**config.mk**
```make
export PLATFORM = asap7
export DESIGN_NAME = router_local_port_flat
export DESIGN_NICKNAME = d
export VERILOG_FILES = /design/src/rtl/router_local_port_if.sv /design/src/rtl/router_local_port.sv /design/src/flat_wrapper.sv
export SDC_FILE = /design/constraint.sdc
export NUM_CORES = 1
export LEC_CHECK = 0
export BUFFER_PORTS_ARGS = -buffer_cell BUFx2_ASAP7_75t_R
export CAP_MARGIN = 10
export CORE_UTILIZATION = 30
export CORNER = BC
export DETAILED_ROUTE_END_ITERATION = 10
export GPL_TIMING_DRIVEN = 0
export SLEW_MARGIN = 20
export SYNTH_ARGS = -nofsm -noshare
export SYNTH_HDL_FRONTEND = slang
export SYNTH_SLANG_ARGS = --single-unit
```
**constraint.sdc**
```tcl
# times in ps, capacitances in fF
create_clock -name clock -period 240 [get_ports clock]
set_input_delay 24 -clock clock [delete_from_list [all_inputs] [get_ports clock]]
set_output_delay 24 -clock clock [all_outputs]
set_load 2 [all_outputs]
```
**src/rtl/router_local_port_if.sv**
```systemverilog
// Local-port signal bundle: ddma-facing flit link plus switch-facing framed flit link.
interface router_local_port_if #(
  parameter int FLIT_WIDTH = 32
);
  // ddma side
  logic                  rx;
  logic [FLIT_WIDTH-1:0] data_i;
  logic                  credit_o;
  logic                  tx;
  logic [FLIT_WIDTH-1:0] data_o;
  logic                  credit_i;
  // switch side, inbound
  logic                  in_req;
  logic [FLIT_WIDTH-1:0] in_dest;
  logic                  in_grant;
  logic                  in_valid;
  logic [FLIT_WIDTH-1:0] in_data;
  logic                  in_eop;
  logic                  in_ready;
  // switch side, outbound
  logic                  out_valid;
  logic [FLIT_WIDTH-1:0] out_data;
  logic                  out_ready;

  // Router end of the link
  modport slave (
    input  rx, data_i, credit_i, in_grant, in_ready, out_valid, out_data,
    output credit_o, tx, data_o, in_req, in_dest, in_valid, in_data, in_eop, out_ready
  );

  // ddma / switch environment end of the link
  modport master (
    output rx, data_i, credit_i, in_grant, in_ready, out_valid, out_data,
    input  credit_o, tx, data_o, in_req, in_dest, in_valid, in_data, in_eop, out_ready
  );
endinterface

```
**src/rtl/router_local_port.sv**
```systemverilog
// Router-side local port: inbound credit-flow-controlled FIFO with header/size/payload
// framing toward the switch, and a one-entry outbound register stage toward the ddma.
module router_local_port #(
  parameter int FLIT_WIDTH   = 32,
  parameter int BUFFER_DEPTH = 4
) (
  input  logic                  clock,
  input  logic                  reset,
  router_local_port_if.slave    lp,
  output logic                  err_ovf
);

  localparam int PW = (BUFFER_DEPTH > 1) ? $clog2(BUFFER_DEPTH) : 1;
  localparam int CW = $clog2(BUFFER_DEPTH + 1);
  localparam logic [CW-1:0] DEPTH_C = CW'(BUFFER_DEPTH);

  typedef enum logic [1:0] {IN_HEADER, IN_SIZE, IN_PAYLOAD} in_state_t;

  logic [FLIT_WIDTH-1:0] mem [BUFFER_DEPTH];
  logic [PW-1:0]         wr_ptr, rd_ptr;
  logic [CW-1:0]         count;
  logic                  empty, full, push, pop, take;
  logic [FLIT_WIDTH-1:0] head;
  logic [FLIT_WIDTH-1:0] remaining;
  in_state_t             state;

  assign empty = (count == '0);
  assign full  = (count == DEPTH_C);
  assign head  = mem[rd_ptr];

  // Inbound framing outputs and FIFO handshake decode
  always_comb begin
    lp.in_req   = 1'b0;
    lp.in_valid = 1'b0;
    lp.in_eop   = 1'b0;
    unique case (state)
      IN_HEADER:  lp.in_req = ~empty;
      IN_SIZE: begin
        lp.in_valid = ~empty;
        lp.in_eop   = ~empty && (head == '0);
      end
      IN_PAYLOAD: begin
        lp.in_valid = ~empty;
        lp.in_eop   = ~empty && (remaining == FLIT_WIDTH'(1));
      end
      default: ;
    endcase
  end

  assign lp.in_dest  = head;
  assign lp.in_data  = head;
  assign take        = lp.in_valid & lp.in_ready;
  assign pop         = (lp.in_req & lp.in_grant) | take;
  // A pop frees the slot in the same cycle, so a full FIFO still accepts a flit then.
  assign push        = lp.rx & (~full | pop);
  // Two free slots: one for the flit the ddma may already be launching this cycle.
  assign lp.credit_o = (DEPTH_C - count) >= CW'(2);
  assign lp.out_ready = ~lp.tx | lp.credit_i;

  // FIFO storage (data only, no reset needed)
  always_ff @(posedge clock) begin
    if (push) mem[wr_ptr] <= lp.data_i;
  end

  // FIFO pointers, occupancy and sticky overflow flag
  always_ff @(posedge clock or negedge reset) begin
    if (!reset) begin
      wr_ptr  <= '0;
      rd_ptr  <= '0;
      count   <= '0;
      err_ovf <= 1'b0;
    end else begin
      if (push) wr_ptr <= wr_ptr + PW'(1);
      if (pop)  rd_ptr <= rd_ptr + PW'(1);
      if (push && !pop)      count <= count + CW'(1);
      else if (pop && !push) count <= count - CW'(1);
      if (lp.rx && !push) err_ovf <= 1'b1;
    end
  end

  // Framing FSM: header -> size -> payload flits, tracking payload flits left
  always_ff @(posedge clock or negedge reset) begin
    if (!reset) begin
      state     <= IN_HEADER;
      remaining <= '0;
    end else begin
      unique case (state)
        IN_HEADER: if (lp.in_req && lp.in_grant) state <= IN_SIZE;
        IN_SIZE: if (take) begin
          remaining <= head;
          state     <= (head == '0) ? IN_HEADER : IN_PAYLOAD;
        end
        IN_PAYLOAD: if (take) begin
          remaining <= remaining - FLIT_WIDTH'(1);
          if (remaining == FLIT_WIDTH'(1)) state <= IN_HEADER;
        end
        default: state <= IN_HEADER;
      endcase
    end
  end

  // Outbound register stage: load on accepted switch flit, clear on ddma credit
  always_ff @(posedge clock or negedge reset) begin
    if (!reset) begin
      lp.tx     <= 1'b0;
      lp.data_o <= '0;
    end else if (lp.out_valid && lp.out_ready) begin
      lp.tx     <= 1'b1;
      lp.data_o <= lp.out_data;
    end else if (lp.tx && lp.credit_i) begin
      lp.tx     <= 1'b0;
    end
  end

endmodule
```
**src/flat_wrapper.sv**
```systemverilog
// flat-port wrapper written by rule: the top's interface ports become plain ports
module router_local_port_flat 
#(
  parameter int FLIT_WIDTH   = 32,
  parameter int BUFFER_DEPTH = 4
)
  (clock, reset, err_ovf, lp_rx, lp_data_i, lp_credit_i, lp_in_grant, lp_in_ready, lp_out_valid, lp_out_data, lp_credit_o, lp_tx, lp_data_o, lp_in_req, lp_in_dest, lp_in_valid, lp_in_data, lp_in_eop, lp_out_ready);
  router_local_port_if #(.FLIT_WIDTH(FLIT_WIDTH)) lp_i ();
  input  logic clock;
  input  logic reset;
  output logic err_ovf;
  input wire logic [$bits(lp_i.rx)-1:0] lp_rx;
  input wire logic [$bits(lp_i.data_i)-1:0] lp_data_i;
  input wire logic [$bits(lp_i.credit_i)-1:0] lp_credit_i;
  input wire logic [$bits(lp_i.in_grant)-1:0] lp_in_grant;
  input wire logic [$bits(lp_i.in_ready)-1:0] lp_in_ready;
  input wire logic [$bits(lp_i.out_valid)-1:0] lp_out_valid;
  input wire logic [$bits(lp_i.out_data)-1:0] lp_out_data;
  output wire logic [$bits(lp_i.credit_o)-1:0] lp_credit_o;
  output wire logic [$bits(lp_i.tx)-1:0] lp_tx;
  output wire logic [$bits(lp_i.data_o)-1:0] lp_data_o;
  output wire logic [$bits(lp_i.in_req)-1:0] lp_in_req;
  output wire logic [$bits(lp_i.in_dest)-1:0] lp_in_dest;
  output wire logic [$bits(lp_i.in_valid)-1:0] lp_in_valid;
  output wire logic [$bits(lp_i.in_data)-1:0] lp_in_data;
  output wire logic [$bits(lp_i.in_eop)-1:0] lp_in_eop;
  output wire logic [$bits(lp_i.out_ready)-1:0] lp_out_ready;
  assign lp_i.rx = lp_rx;
  assign lp_i.data_i = lp_data_i;
  assign lp_i.credit_i = lp_credit_i;
  assign lp_i.in_grant = lp_in_grant;
  assign lp_i.in_ready = lp_in_ready;
  assign lp_i.out_valid = lp_out_valid;
  assign lp_i.out_data = lp_out_data;
  assign lp_credit_o = lp_i.credit_o;
  assign lp_tx = lp_i.tx;
  assign lp_data_o = lp_i.data_o;
  assign lp_in_req = lp_i.in_req;
  assign lp_in_dest = lp_i.in_dest;
  assign lp_in_valid = lp_i.in_valid;
  assign lp_in_data = lp_i.in_data;
  assign lp_in_eop = lp_i.in_eop;
  assign lp_out_ready = lp_i.out_ready;
  router_local_port #(.FLIT_WIDTH(FLIT_WIDTH), .BUFFER_DEPTH(BUFFER_DEPTH)) u_core (.clock(clock), .reset(reset), .lp(lp_i), .err_ovf(err_ovf));
endmodule
```
======== After elaboration in Yosys (flattened, before gate mapping) ========
Memory sizes are Yosys's and may differ from the RTL's.
Index checks and enable logic that the tools add are counted.
W data, S select, Z words.
storage, ports and cells
  flip-flop bits (word level) ............. 75
  bits in latches ......................... 0
  memory bits (writable) .................. 128
  ROM bits ................................ 0
  word-level logic and storage cells ...... 70
  memories ................................ 1
memory list
  memory      words  bits a word  rd ports  clocked after Yosys merged registers in  wr ports  line                     RTL
  u_core.mem  4      32           1         0                                        1         router_local_port.sv:19  logic [FLIT_WIDTH-1:0] mem [BUFFER_DEPTH];
cells by class
  add/sub/neg operators ................... 6
  multipliers ............................. 0
  divide/modulo/power cells ............... 0
  magnitude comparators ................... 1
  equal/unequal tests ..................... 8
  shift operators ......................... 0
  muxes and demuxes ....................... 18
  bitwise gates (word level) .............. 9
  reductions and logical operators ........ 19
operator list
  kind                     count
  $mux W32                 2
  $pmux W32 S2             1
  $eq A32 B1 Y1 const B    1
  $logic_not A32 Y1        1
  $sub A32 B1 Y32 const B  1
  $mux W2                  5
  $logic_and A1 B1 Y1      8
  $ne A2 B1 Y1 const B     4
  $mux W1                  6
  $mux W3                  2
  $pmux W2 S3              1
  $reduce_bool A2 Y1       3
  $add A2 B1 Y2 const B    2
  $reduce_and A4 Y1        1
  $add A3 B1 Y3 const B    1
  $and A1 B1 Y1            3
  $eq A3 B3 Y1 const B     1
  $ge A3 B2 Y1 const B     1
  $logic_not A3 Y1         1
  $not A1 Y1               3
  $or A1 B1 Y1             3
  $reduce_and A3 Y1        1
  $sub A3 B1 Y3 const B    1
  $sub A3 B3 Y3 const A    1
  other kinds (6)          7

======== Logic depth before layout (Yosys ltp) ========
Gate-level depths: netlist of the first run.
  word-level depth ........................ 11
  depth in mapped cells ................... 10
  mapped depth without buffers ............ 6

======== Worst setup path after synthesis of the first run ========
OpenSTA, ideal clock, no wires.
  path kind ............................... flip-flop to output port
  from .................................... register u_core.rd_ptr[1]
  to ...................................... output port lp_in_eop
  arrival time ............................ 220.2 ps
  slack ................................... -4.2 ps
  cell stages (with the launch flop) ...... 8
  path buffers ............................ 2
  cell sequence ........................... DFFASRHQNx1 > BUFx3 > BUFx2 > OA211x2 > OR4x1 > OR5x1 > OR5x1 > AOI21x1
on the way
  cells in the longest elaborated chain, start to end .. 4
ends and longest elaborated chain
  element                 line                     RTL
  from (decl)             router_local_port.sv:20  logic [PW-1:0] wr_ptr, rd_ptr;
  from (signal assigned)  router_local_port.sv:74  if (pop) rd_ptr <= rd_ptr + PW'(1);
  $mem_v2 Z4 W32          --
  $logic_not A32 Y1       router_local_port.sv:40  lp.in_eop = ~empty && (head == '0);
  $logic_and A1 B1 Y1     router_local_port.sv:40
  $pmux W1 S2             router_local_port.sv:36  unique case (state)
  to (decl)               flat_wrapper.sv:26       output wire logic [$bits(lp_i.in_eop)-1:0] lp_in_eop;
Every way passes these cells.

======== Worst setup path in the final report of the first run ========
Same ends and word-level chain as after synthesis.

==> flow_summary.ini, run 1 <==
[clock_network]
clk_transition_reported_paths_ps = 16
clk_latency_ps = 66
cts_tree = built
clock-sinks = 203
cts_htree_levels = 1
clk_path_buf_depth = 3
cts_buffers = 13
root_buffer = BUFx8

[routing]
drt_iter0_markers = 274
ant_nets = 0
wl_per_cell_um = 2.42
route.m3.wl_um = 2130
routed.top_layer = M7
dr_wl_m4_um = 467
wl_m2_um = 1720
dr.pass1.iters = 4
vias = 12600
via_per_inst = 6.84
drc = 0
routed_wl_um = 4440

[die]
core-area_um2 = 493
start_util = 0.303
die_width_um = 24.3
die_h_um = 24.3
ios = 174
die-area_um2 = 591
num_rows = 82

[synth]
synth_area_per_cell_um2 = 0.131
synth.most_common_cell = AO21x1
ys_seq_elements = 203
synth_cell_type_count = 35
synth_top_area_cell = DFFHQNx1
syn-cell-area_um2 = 149
seq_area_frac_synth = 0.440
synth_area_leaders = DFFHQNx1, DFFASRHQNx1, AO21x1, NOR2x1, NAND2x1
synth-simple-area-share = 0.216
ys.warnings.count = 1
synth_compound_area_frac = 0.231
yosys.area_share.xor_xnor = 0.00761
async_flop_share = 0.369
synth_adder_area_share = 0
ys.flop_type = DFFHQNx1
synth_cells = 1139
synthTopCellsByCount = AO21x1, NOR2x1, DFFHQNx1
synth_top_area_share = 0.250
synth_comb_area_leader = compound AO/OA/AOI/OAI gates

[power]
p_leak_nw = 136
ir_drop_mv = 13.7
p_per_area_mw_per_mm2 = 41600

[place]
place.gp.congestion = 0.567
portBuffers = 173
dpl.hpwl_um = 2950
dp_slack_ps = -60.9

[sta]
grt_setup_unrepaired = yes
worst_pin_slew_ps = 82.9
setup-tns-final_ps = -2765
hold_viol = 0
setup_viol = 190
fin_crit_ps = 353
slew_headroom = 0.741
timing.fmax_ghz = 2.83
fin_worst_skew_ps = 8.46
fin_crit_sh = 1.47
postLayoutSetupSlackWorst_ps = -113
maxSlewViolCount = 0

[critical_path]
path_delay_family = simple AND/OR/NAND/NOR gates
critPathMaxStageDelay_ps = 48
required_ps = 216
crit_start = u_core.rd_ptr[1]
cp.arrival_ps = 329
timing.rr.start = u_core.state[0]
critPathCaptureType = output pin
worstPathMaxFanout = 10
path_buf_inv = 4
path_cells = BUFx3 -> BUFx6f -> BUFx12f -> OA211x2 -> OR4x1 -> OR5x1 -> OR5x1 -> AOI21x1 -> BUFx3
crit_slowest_cell = DFFASRHQNx1
start_kind = register
path_class = register to output pin

[grt]
grt_pass1_vias = 11200
grt_overflow = 0
track_usage = 0.0854
grt_pass1_wl_um = 6310
grt_max_degree = 76

[run]
maxCapViolCount = 0

[layout]
syn_to_final_growth_pct = 41.2
final_nets = 1736
drive_gt1_frac = 0.494
n_antenna_cell = 0
fin_util = 0.428

[run_status]
violations = setup timing
outcome = complete, but fails checks

[hold_path]
hold_path.class = input port to register
min-delay-start = lp_data_i[30]
## where the power goes
| group | internal, mW | total, mW | switching, mW |
|---|---|---|---|
| logic | 2.91 | 5.18 | 2.28 |
| clock network | 0.526 | 1.02 | 0.493 |
| registers | 2.08 | 2.58 | 0.504 |
| total | 5.51 | 8.78 | 3.27 |
## cells by family (layout without fill, tap and decap cells)
kind of cell | after synthesis | count (layout)
simple gates | 357 | 357
compound gates | 347 | 347
buf+inv | 224 | 683
flops | 203 | 203
xor+xnor | 7 | 7
other cells | 1 | 75
## metrics by stage
step           instances  area [um^2]  hold WS, ps  power (mW)
2_1_floorplan       1213          153         7.10        5.50
3_3_place_gp        1550          170         38.1        6.55
3_5_place_dp        1550          170         38.8        6.56
4_1_cts             1771          193        0.233        7.98
5_1_grt             1836          211       0.0227        9.04
6_report            1836          211         2.05        8.78
## state kept, by name (all words and copies together) (netlist names)
signal	flops
u_core.count	3
u_core.state	2
u_core.wr_ptr	2
u_core.rd_ptr	2
u_core.err_ovf	1
u_core.lp.tx	1
u_core.lp.data_o	32
u_core.remaining	32
u_core.mem	128
## area by class of cell
cell class                      instances  area (um^2)
Fill cell                            2356          282
Inverter                              115         5.09
Sequential cell                       203         65.8
Tie cell                               75         3.28
Timing Repair Buffer                  441         38.0
Tap cell                              164         4.78
Buffer                                105         14.1
Multi-Input combinational cell        711         74.7
Clock buffer                           17         4.39
Clock inverter                          5        0.758
## tightest hold or removal path, cell delays in order
cell and delay (ps):
BUFx2 10, BUFx2 12, BUFx2 16, AO21x1 16
## routing by layer
metal	global-route usage	vias up
M3	0.170	778
M7	0.000569	-
M1	-	4734
M4	0.0217	114
M6	0.000423	2
M2	0.208	6933
M5	0.0163	2
## worst paths after layout
kind | depth (start not counted) | slack [ps] | to
min in group asynchronous | 5 | 6 | u_core.lp.data_o[8]
max reg2reg | 11 | -21 | u_core.mem[1][23]
max | 9 | -113 | lp_in_eop
min reg2reg | 1 | 40 | u_core.remaining[11]
max in group asynchronous | 6 | 180 | u_core.remaining[13]
min | 4 | 2 | u_core.mem[1][30]
## cell usage in the layout (no fill, tap or decap), drive strengths merged, types with 6 or more instances in the layout
| cell type | count |
|---|---|
| INV | 119 |
| OR2 | 26 |
| NOR2 | 147 |
| OAI22 | 6 |
| AO21 | 194 |
| NAND2 | 96 |
| AOI21 | 16 |
| AO32 | 12 |
| AND2 | 19 |
| DFFASRHQN | 75 |
| BUF | 563 |
| AND3 | 22 |
| DFFHQN | 128 |
| OR4 | 13 |
| OA211 | 57 |
| AND4 | 19 |
| OA21 | 49 |
| TIEHI | 75 |
## what timing repair did
action | 4_1_cts | 5_1_grt
pin swaps | 3 | 34
gates cloned | 4 | 19
gates resized for setup | 97 | 214
hold endpoints to repair | 167 | 27
hold buffers | 192 | 7
setup buffers | 3 | 41
setup endpoints to repair | 186 | 194
No activity file was read; power rests on OpenSTA's default activity.
==> run 2, diff against run 1 <==
Settings changed: CTS_BUF_LIST set to BUFx4_ASAP7_75t_R BUFx8_ASAP7_75t_R.
==> run 2 against run 1 <==
  * Critical path depth unchanged
  * Worst hold slack better by 0.50 ps
  * Largest cell class unchanged
  * The flow still finishes with violations (setup timing)
  * Largest power group unchanged
  * Fmax up 1.2%
  * Non-clock buffer count down 25
  * Register-to-register slack better by 8 ps
  * Via count down 0.40%
==> flow_summary.ini, run 2 (synthesis results as in run 1) <==
[power]
seqPwrFrac = 0.289
p_int_mw = 5.55
p_per_area_mw_per_mm2 = 42600
ir_drop_mv = 14.8
power_switching_mw = 3.14
p_leak_nw = 127
power_frac_clock = 0.132
p_comb_frac = 0.580
switching_share = 0.361

[critical_path]
path_class = register to output pin
regToRegSetupSlack_ps = -13
start_kind = register
critPathMaxStageDelay_ps = 46
crit_start = u_core.rd_ptr[1]
cp.arrival_ps = 325
worstSetupPathDepth = 9
crit_slowest_cell = DFFASRHQNx1
r2r_end = u_core.state[1]
path_buf_inv = 4
timing.rr.start = u_core.rd_ptr[1]
worstPathMaxFanout = 10
critPathCapture = lp_in_eop
path_delay_family = simple AND/OR/NAND/NOR gates
critPathCaptureType = output pin
r2r_cells = 8
path_cells = BUFx3 -> BUFx6f -> BUFx12f -> OA211x2 -> OR4x1 -> OR5x1 -> OR5x1 -> AOI21x1 -> BUFx3
required_ps = 216

[die]
core-area_um2 = 493
start_util = 0.303
die_h_um = 24.3
die_width_um = 24.3
ios = 174
die-area_um2 = 591
num_rows = 82

[layout]
reg_top3 = u_core.mem x128, u_core.lp.data_o x32, u_core.remaining x32
drive_gt1_frac = 0.454
largest_register_ffs = 128
layout_common_cells = BUFx2, AO21x1, DFFHQNx1, NOR2x1, INVx1
largest_register = u_core.mem
fin_util = 0.414
final_nets = 1723
n_antenna_cell = 0
final_common_cell = BUFx2
syn_to_final_growth_pct = 36.4

[sta]
setup_viol = 113
timing.fmax_ghz = 2.87
slew_headroom = 0.737
fin_worst_skew_ps = 4.34
fin_crit_sh = 1.45
worst_pin_slew_ps = 84.2
fin_crit_ps = 349
postLayoutSetupSlackWorst_ps = -109
grt_setup_unrepaired = yes
maxSlewViolCount = 0
hold_viol = 0

[hold_path]
hold_path.class = input port to register
worst_hold_path.num_cells = 4

[run_status]
outcome = complete, but fails checks
violations = setup timing

[grt]
track_usage = 0.0867
grt_pass1_wl_um = 6410
grt_pass1_vias = 11400
grt_overflow = 0
grt_max_degree = 76

[routing]
routed.top_layer = M7
via_per_inst = 6.82
ant_nets = 0
drt_iter0_markers = 247
routed_wl_um = 4430
drc = 0
wl_m2_um = 1740
wl_per_cell_um = 2.41
dr.pass1.iters = 5
dr_wl_m4_um = 466
vias = 12500
route.m3.wl_um = 2070

[clock_network]
cts_htree_levels = 1
clk_path_buf_depth = 3
cts_buffers = 25
root_buffer = BUFx8
cts_tree = built
clk_latency_ps = 64
clock-sinks = 203
clk_transition_reported_paths_ps = 12

[place]
dp_slack_ps = -60.9
place.gp.congestion = 0.567
portBuffers = 173
dpl.hpwl_um = 2950

[run]
maxCapViolCount = 0
-- run 2: cell types whose count changed in the layout (fill, tap and decap cells not counted), moves of 12 or more --
| cell | change |
|---|---|
| NAND2x2 | -19 |
| BUFx12f | -21 |
| BUFx6f | +12 |
| NOR2x2 | -44 |
| BUFx2 | -27 |
| NOR2x1 | +44 |
| NAND2x1 | +19 |
| BUFx8 | +28 |
-- run 2: per-stage QoR --
stage	area, um^2	hold slack (ps)	TNS [ps]	total power [mW]	cells
3_5_place_dp	170	38.8	-1495	6.56	1550
6_report	204	2.55	-1780	8.68	1835
4_1_cts	196	0.0743	-1589	8.19	1806
3_3_place_gp	170	38.1	-1458	6.55	1550
5_1_grt	204	0.996	-2477	8.95	1835
2_1_floorplan	153	7.10	-4.18	5.50	1213
-- run 2: timing repair --
| item | 4_1_cts | 5_1_grt |
|---|---|---|
| gates resized for setup | 106 | 105 |
| pin swaps | 2 | 12 |
| hold buffers | 188 | 4 |
| hold endpoints to repair | 167 | 17 |
| setup buffers | 15 | 21 |
| cloned | 7 | 6 |
| endpoints found under the setup margin | 186 | 159 |
-- run 2: how the worst min path moves through the flow --
stage | start | end | slack (ps)
after floorplan | reset | u_core.count[0] | 7
after global placement | lp_out_valid | u_core.lp.tx | 38
after detailed placement | u_core.remaining[11] | u_core.remaining[11] | 39
after CTS | lp_data_i[7] | u_core.mem[2][7] | 0.07
after global routing | lp_data_i[7] | u_core.mem[0][7] | 1
final | lp_data_i[24] | u_core.mem[1][24] | 3
-- run 2: power groups by stage --
stage	logic [mW]	clock network, mW	registers, mW
2_1_floorplan	3.02	0	2.49
3_3_place_gp	4.03	0	2.52
3_5_place_dp	4.04	0	2.52
4_1_cts	4.56	1.15	2.48
5_1_grt	5.22	1.20	2.53
6_report	5.03	1.14	2.51
-- run 2: area by class of cell --
| class | count | area [um^2] |
|---|---|---|
| multi-input combinational | 711 | 70.9 |
| buffer | 105 | 13.3 |
| inverter | 115 | 5.06 |
| sequential | 203 | 65.8 |
| tie | 75 | 3.28 |
| timing repair buffer | 416 | 34.0 |
| clock buffer | 36 | 5.93 |
| tap | 164 | 4.78 |
| fill | 2375 | 289 |
| clock inverter | 10 | 0.656 |
-- run 2: metal layers --
| metal | vias up | global-route usage |
|---|---|---|
| M3 | 803 | 0.172 |
| M7 | - | 0.000569 |
| M4 | 125 | 0.0206 |
| M2 | 6858 | 0.212 |
| M1 | 4721 | - |
| M5 | 4 | 0.0179 |
| M6 | 2 | 0.000423 |
-- run 2: worst register-to-register path, stage by stage, from the launching register on --
cell and delay, ps:
DFFASRHQNx1 46, BUFx3 21, BUFx6f 17, BUFx12f 20
OA211x2 26, OR4x1 28, OR5x1 38, OR4x1 30
AO21x1 19
==> run 3, diff against run 2 <==
--- a/config.mk
+++ b/config.mk
@@ -14,2 +14,3 @@
 export GPL_TIMING_DRIVEN = 0
+export RECOVER_POWER = 50
 export SLEW_MARGIN = 20
--- a/constraint.sdc
+++ b/constraint.sdc
@@ -4,2 +4,2 @@
 set_output_delay 24 -clock clock [all_outputs]
-set_load 2 [all_outputs]
+set_load 0.5 [all_outputs]
==> run 3 against run 2 <==
  * The run still ends with setup timing unresolved
  * Global-route usage about the same
  * Sequential share of layout area fell by 0.29 points
  * Via count shrank 0.47%
  * Die area unchanged
  * Fmax is 0.75% higher
  * Clock power is essentially flat
  * Clock-buffer cell count is the same
  * Setup slack improved by 2.6 ps
  * Cell count about the same
  * Total power is 2.9% lower
  * Routed wire length is 0.43% lower
  * Clock skew barely moved
  * Critical endpoint unchanged
  * Largest power group unchanged
==> flow_summary.ini, run 3 (synthesis results as in run 1) <==
[routing]
vias = 12500
ant_nets = 0
routed.top_layer = M7
drc = 0
wl_per_cell_um = 2.40
dr.pass1.iters = 4
routed_wl_um = 4410
dr_wl_m4_um = 486
route.m3.wl_um = 2080
drt_iter0_markers = 230
wl_m2_um = 1700
via_per_inst = 6.78

[clock_network]
clk_transition_reported_paths_ps = 12
cts_buffers = 25
root_buffer = BUFx8
cts_tree = built
clk_latency_ps = 64
clock-sinks = 203
cts_htree_levels = 1
clk_path_buf_depth = 3

[layout]
fin_util = 0.417
layout_common_cells = BUFx2, AO21x1, DFFHQNx1, INVx1, NOR2x1
n_antenna_cell = 0
final_common_cell = BUFx2
syn_to_final_growth_pct = 37.6
reg_top3 = u_core.mem x128, u_core.lp.data_o x32, u_core.remaining x32
final_nets = 1724
largest_register = u_core.mem
fin_area_um2 = 206
largest_register_ffs = 128
drive_gt1_frac = 0.474

[sta]
worst_pin_slew_ps = 110
fin_crit_ps = 346
timing.fmax_ghz = 2.89
slew_headroom = 0.656
fin_worst_skew_ps = 4.30
postLayoutSetupSlackWorst_ps = -106
setup_viol = 126
maxSlewViolCount = 0
hold_viol = 0
fin_crit_sh = 1.44
grt_setup_unrepaired = yes

[place]
portBuffers = 173
dpl.hpwl_um = 2950
place.gp.congestion = 0.567
dp_slack_ps = -58.5
placed_area_um2 = 170

[critical_path]
required_ps = 216
critPathCaptureType = output pin
path_cells = BUFx3 -> BUFx6f -> BUFx12f -> OA211x2 -> OR4x1 -> OR5x1 -> OR5x1 -> AOI21x1 -> BUFx2
crit_slowest_cell = DFFASRHQNx1
path_class = register to output pin
start_kind = register
crit_top_cell = OR5x1
cp.arrival_ps = 322
path_buf_inv = 4
path_delay_family = simple AND/OR/NAND/NOR gates
worstPathMaxFanout = 10
critPathMaxStageDelay_ps = 46

[power]
ir_drop_mv = 12.9
switching_share = 0.348
power_frac_clock = 0.135
seqPwrFrac = 0.302
p_comb_frac = 0.563
p_int_mw = 5.50
p_leak_nw = 130
p_per_area_mw_per_mm2 = 41000
power_switching_mw = 2.94

[die]
start_util = 0.303
die-area_um2 = 591
ios = 174
num_rows = 82
die_h_um = 24.3
core-area_um2 = 493
die_width_um = 24.3

[grt]
grt_max_degree = 76
grt_pass1_wl_um = 6370
grt_overflow = 0
track_usage = 0.0863
grt_pass1_vias = 11400

[run]
maxCapViolCount = 0

[run_status]
violations = setup timing
outcome = complete, but fails checks

[hold_path]
hold_path.class = input port to register
run 3: cell types whose count changed in the layout (fill, tap and decap cells not counted):
cell     before  now
BUFx12f      23   31
BUFx16f       2    0
BUFx2       380  393
BUFx3        63   60
BUFx4         7    5
BUFx4f        7    6
BUFx6f       44   32
NAND2x1      95   72
NAND2x2       1   24
NOR2x1      125  115
NOR2x2       22   32
OR2x2        12   14
OR2x6        14   12
run 3: repair_timing:
item / 4_1_cts / 5_1_grt
pin swaps: 2 / 16
setup buffers: 15 / 24
hold buffers: 188 / 4
endpoints found under the setup margin: 186 / 187
gates cloned: 6 / 6
resized for setup: 93 / 146
endpoints found under the hold margin: 167 / 17
run 3: cell type report:
cell class | instances | area (um^2)
multi-input cells | 711 | 72.6
tie cells | 75 | 3.28
fillers | 2348 | 287
inverters | 115 | 5.06
plain buffers | 104 | 13.4
clock buffers | 36 | 5.93
flip-flops and latches | 203 | 65.8
well taps | 164 | 4.78
clock inverters | 10 | 0.656
repair buffers | 418 | 34.0
run 3: power groups by stage:
| stage | clock [mW] | sequential, mW | combinational [mW] |
|---|---|---|---|
| 6_report | 1.14 | 2.54 | 4.75 |
| 3_3_place_gp | 0 | 2.52 | 3.78 |
| 5_1_grt | 1.20 | 2.57 | 4.94 |
| 3_5_place_dp | 0 | 2.52 | 3.79 |
| 2_1_floorplan | 0 | 2.49 | 2.77 |
| 4_1_cts | 1.15 | 2.48 | 4.25 |
run 3: final timing paths:
path	cells after the start	from	end	slack, ps
worst max-delay path	9	u_core.rd_ptr[1]	lp_in_eop	-106
worst min-delay path	4	lp_data_i[7]	u_core.mem[2][7]	3
worst max register to register	10	u_core.state[0]	u_core.mem[1][26]	-15
worst min register to register	1	u_core.remaining[11]	u_core.remaining[11]	40
max in group asynchronous	5	reset	u_core.remaining[11]	182
min in group asynchronous	5	reset	u_core.lp.data_o[9]	19
run 3: stage by stage:
stage	instances	power [mW]	hold WS (ps)	TNS, ps
finish	1836	8.43	2.61	-1875
global route	1836	8.71	0.996	-2676
CTS	1805	7.88	0.0751	-1479
detailed placement	1550	6.31	38.8	-1492
global placement	1550	6.30	38.1	-1456
floorplan	1213	5.26	7.10	-0.0609
run 3: worst register-to-register path: cells and delay by family, from the launching register on:
| kind | cells | stage delay [ps] |
|---|---|---|
| buffers and inverters | 4 | 78 |
| and+or+nand+nor | 3 | 62 |
| AOI/OAI and AO/OA | 2 | 47 |
| DFF | 1 | 47 |
| xor gates and xnor gates | 1 | 16 |
run 3: per-layer routing:
layer | vias to the layer above | GRT usage
M1 | 4723 | -
M6 | 2 | 0.000423
M7 | - | 0.000569
M4 | 121 | 0.0213
M2 | 6830 | 0.210
M5 | 2 | 0.0184
M3 | 776 | 0.171
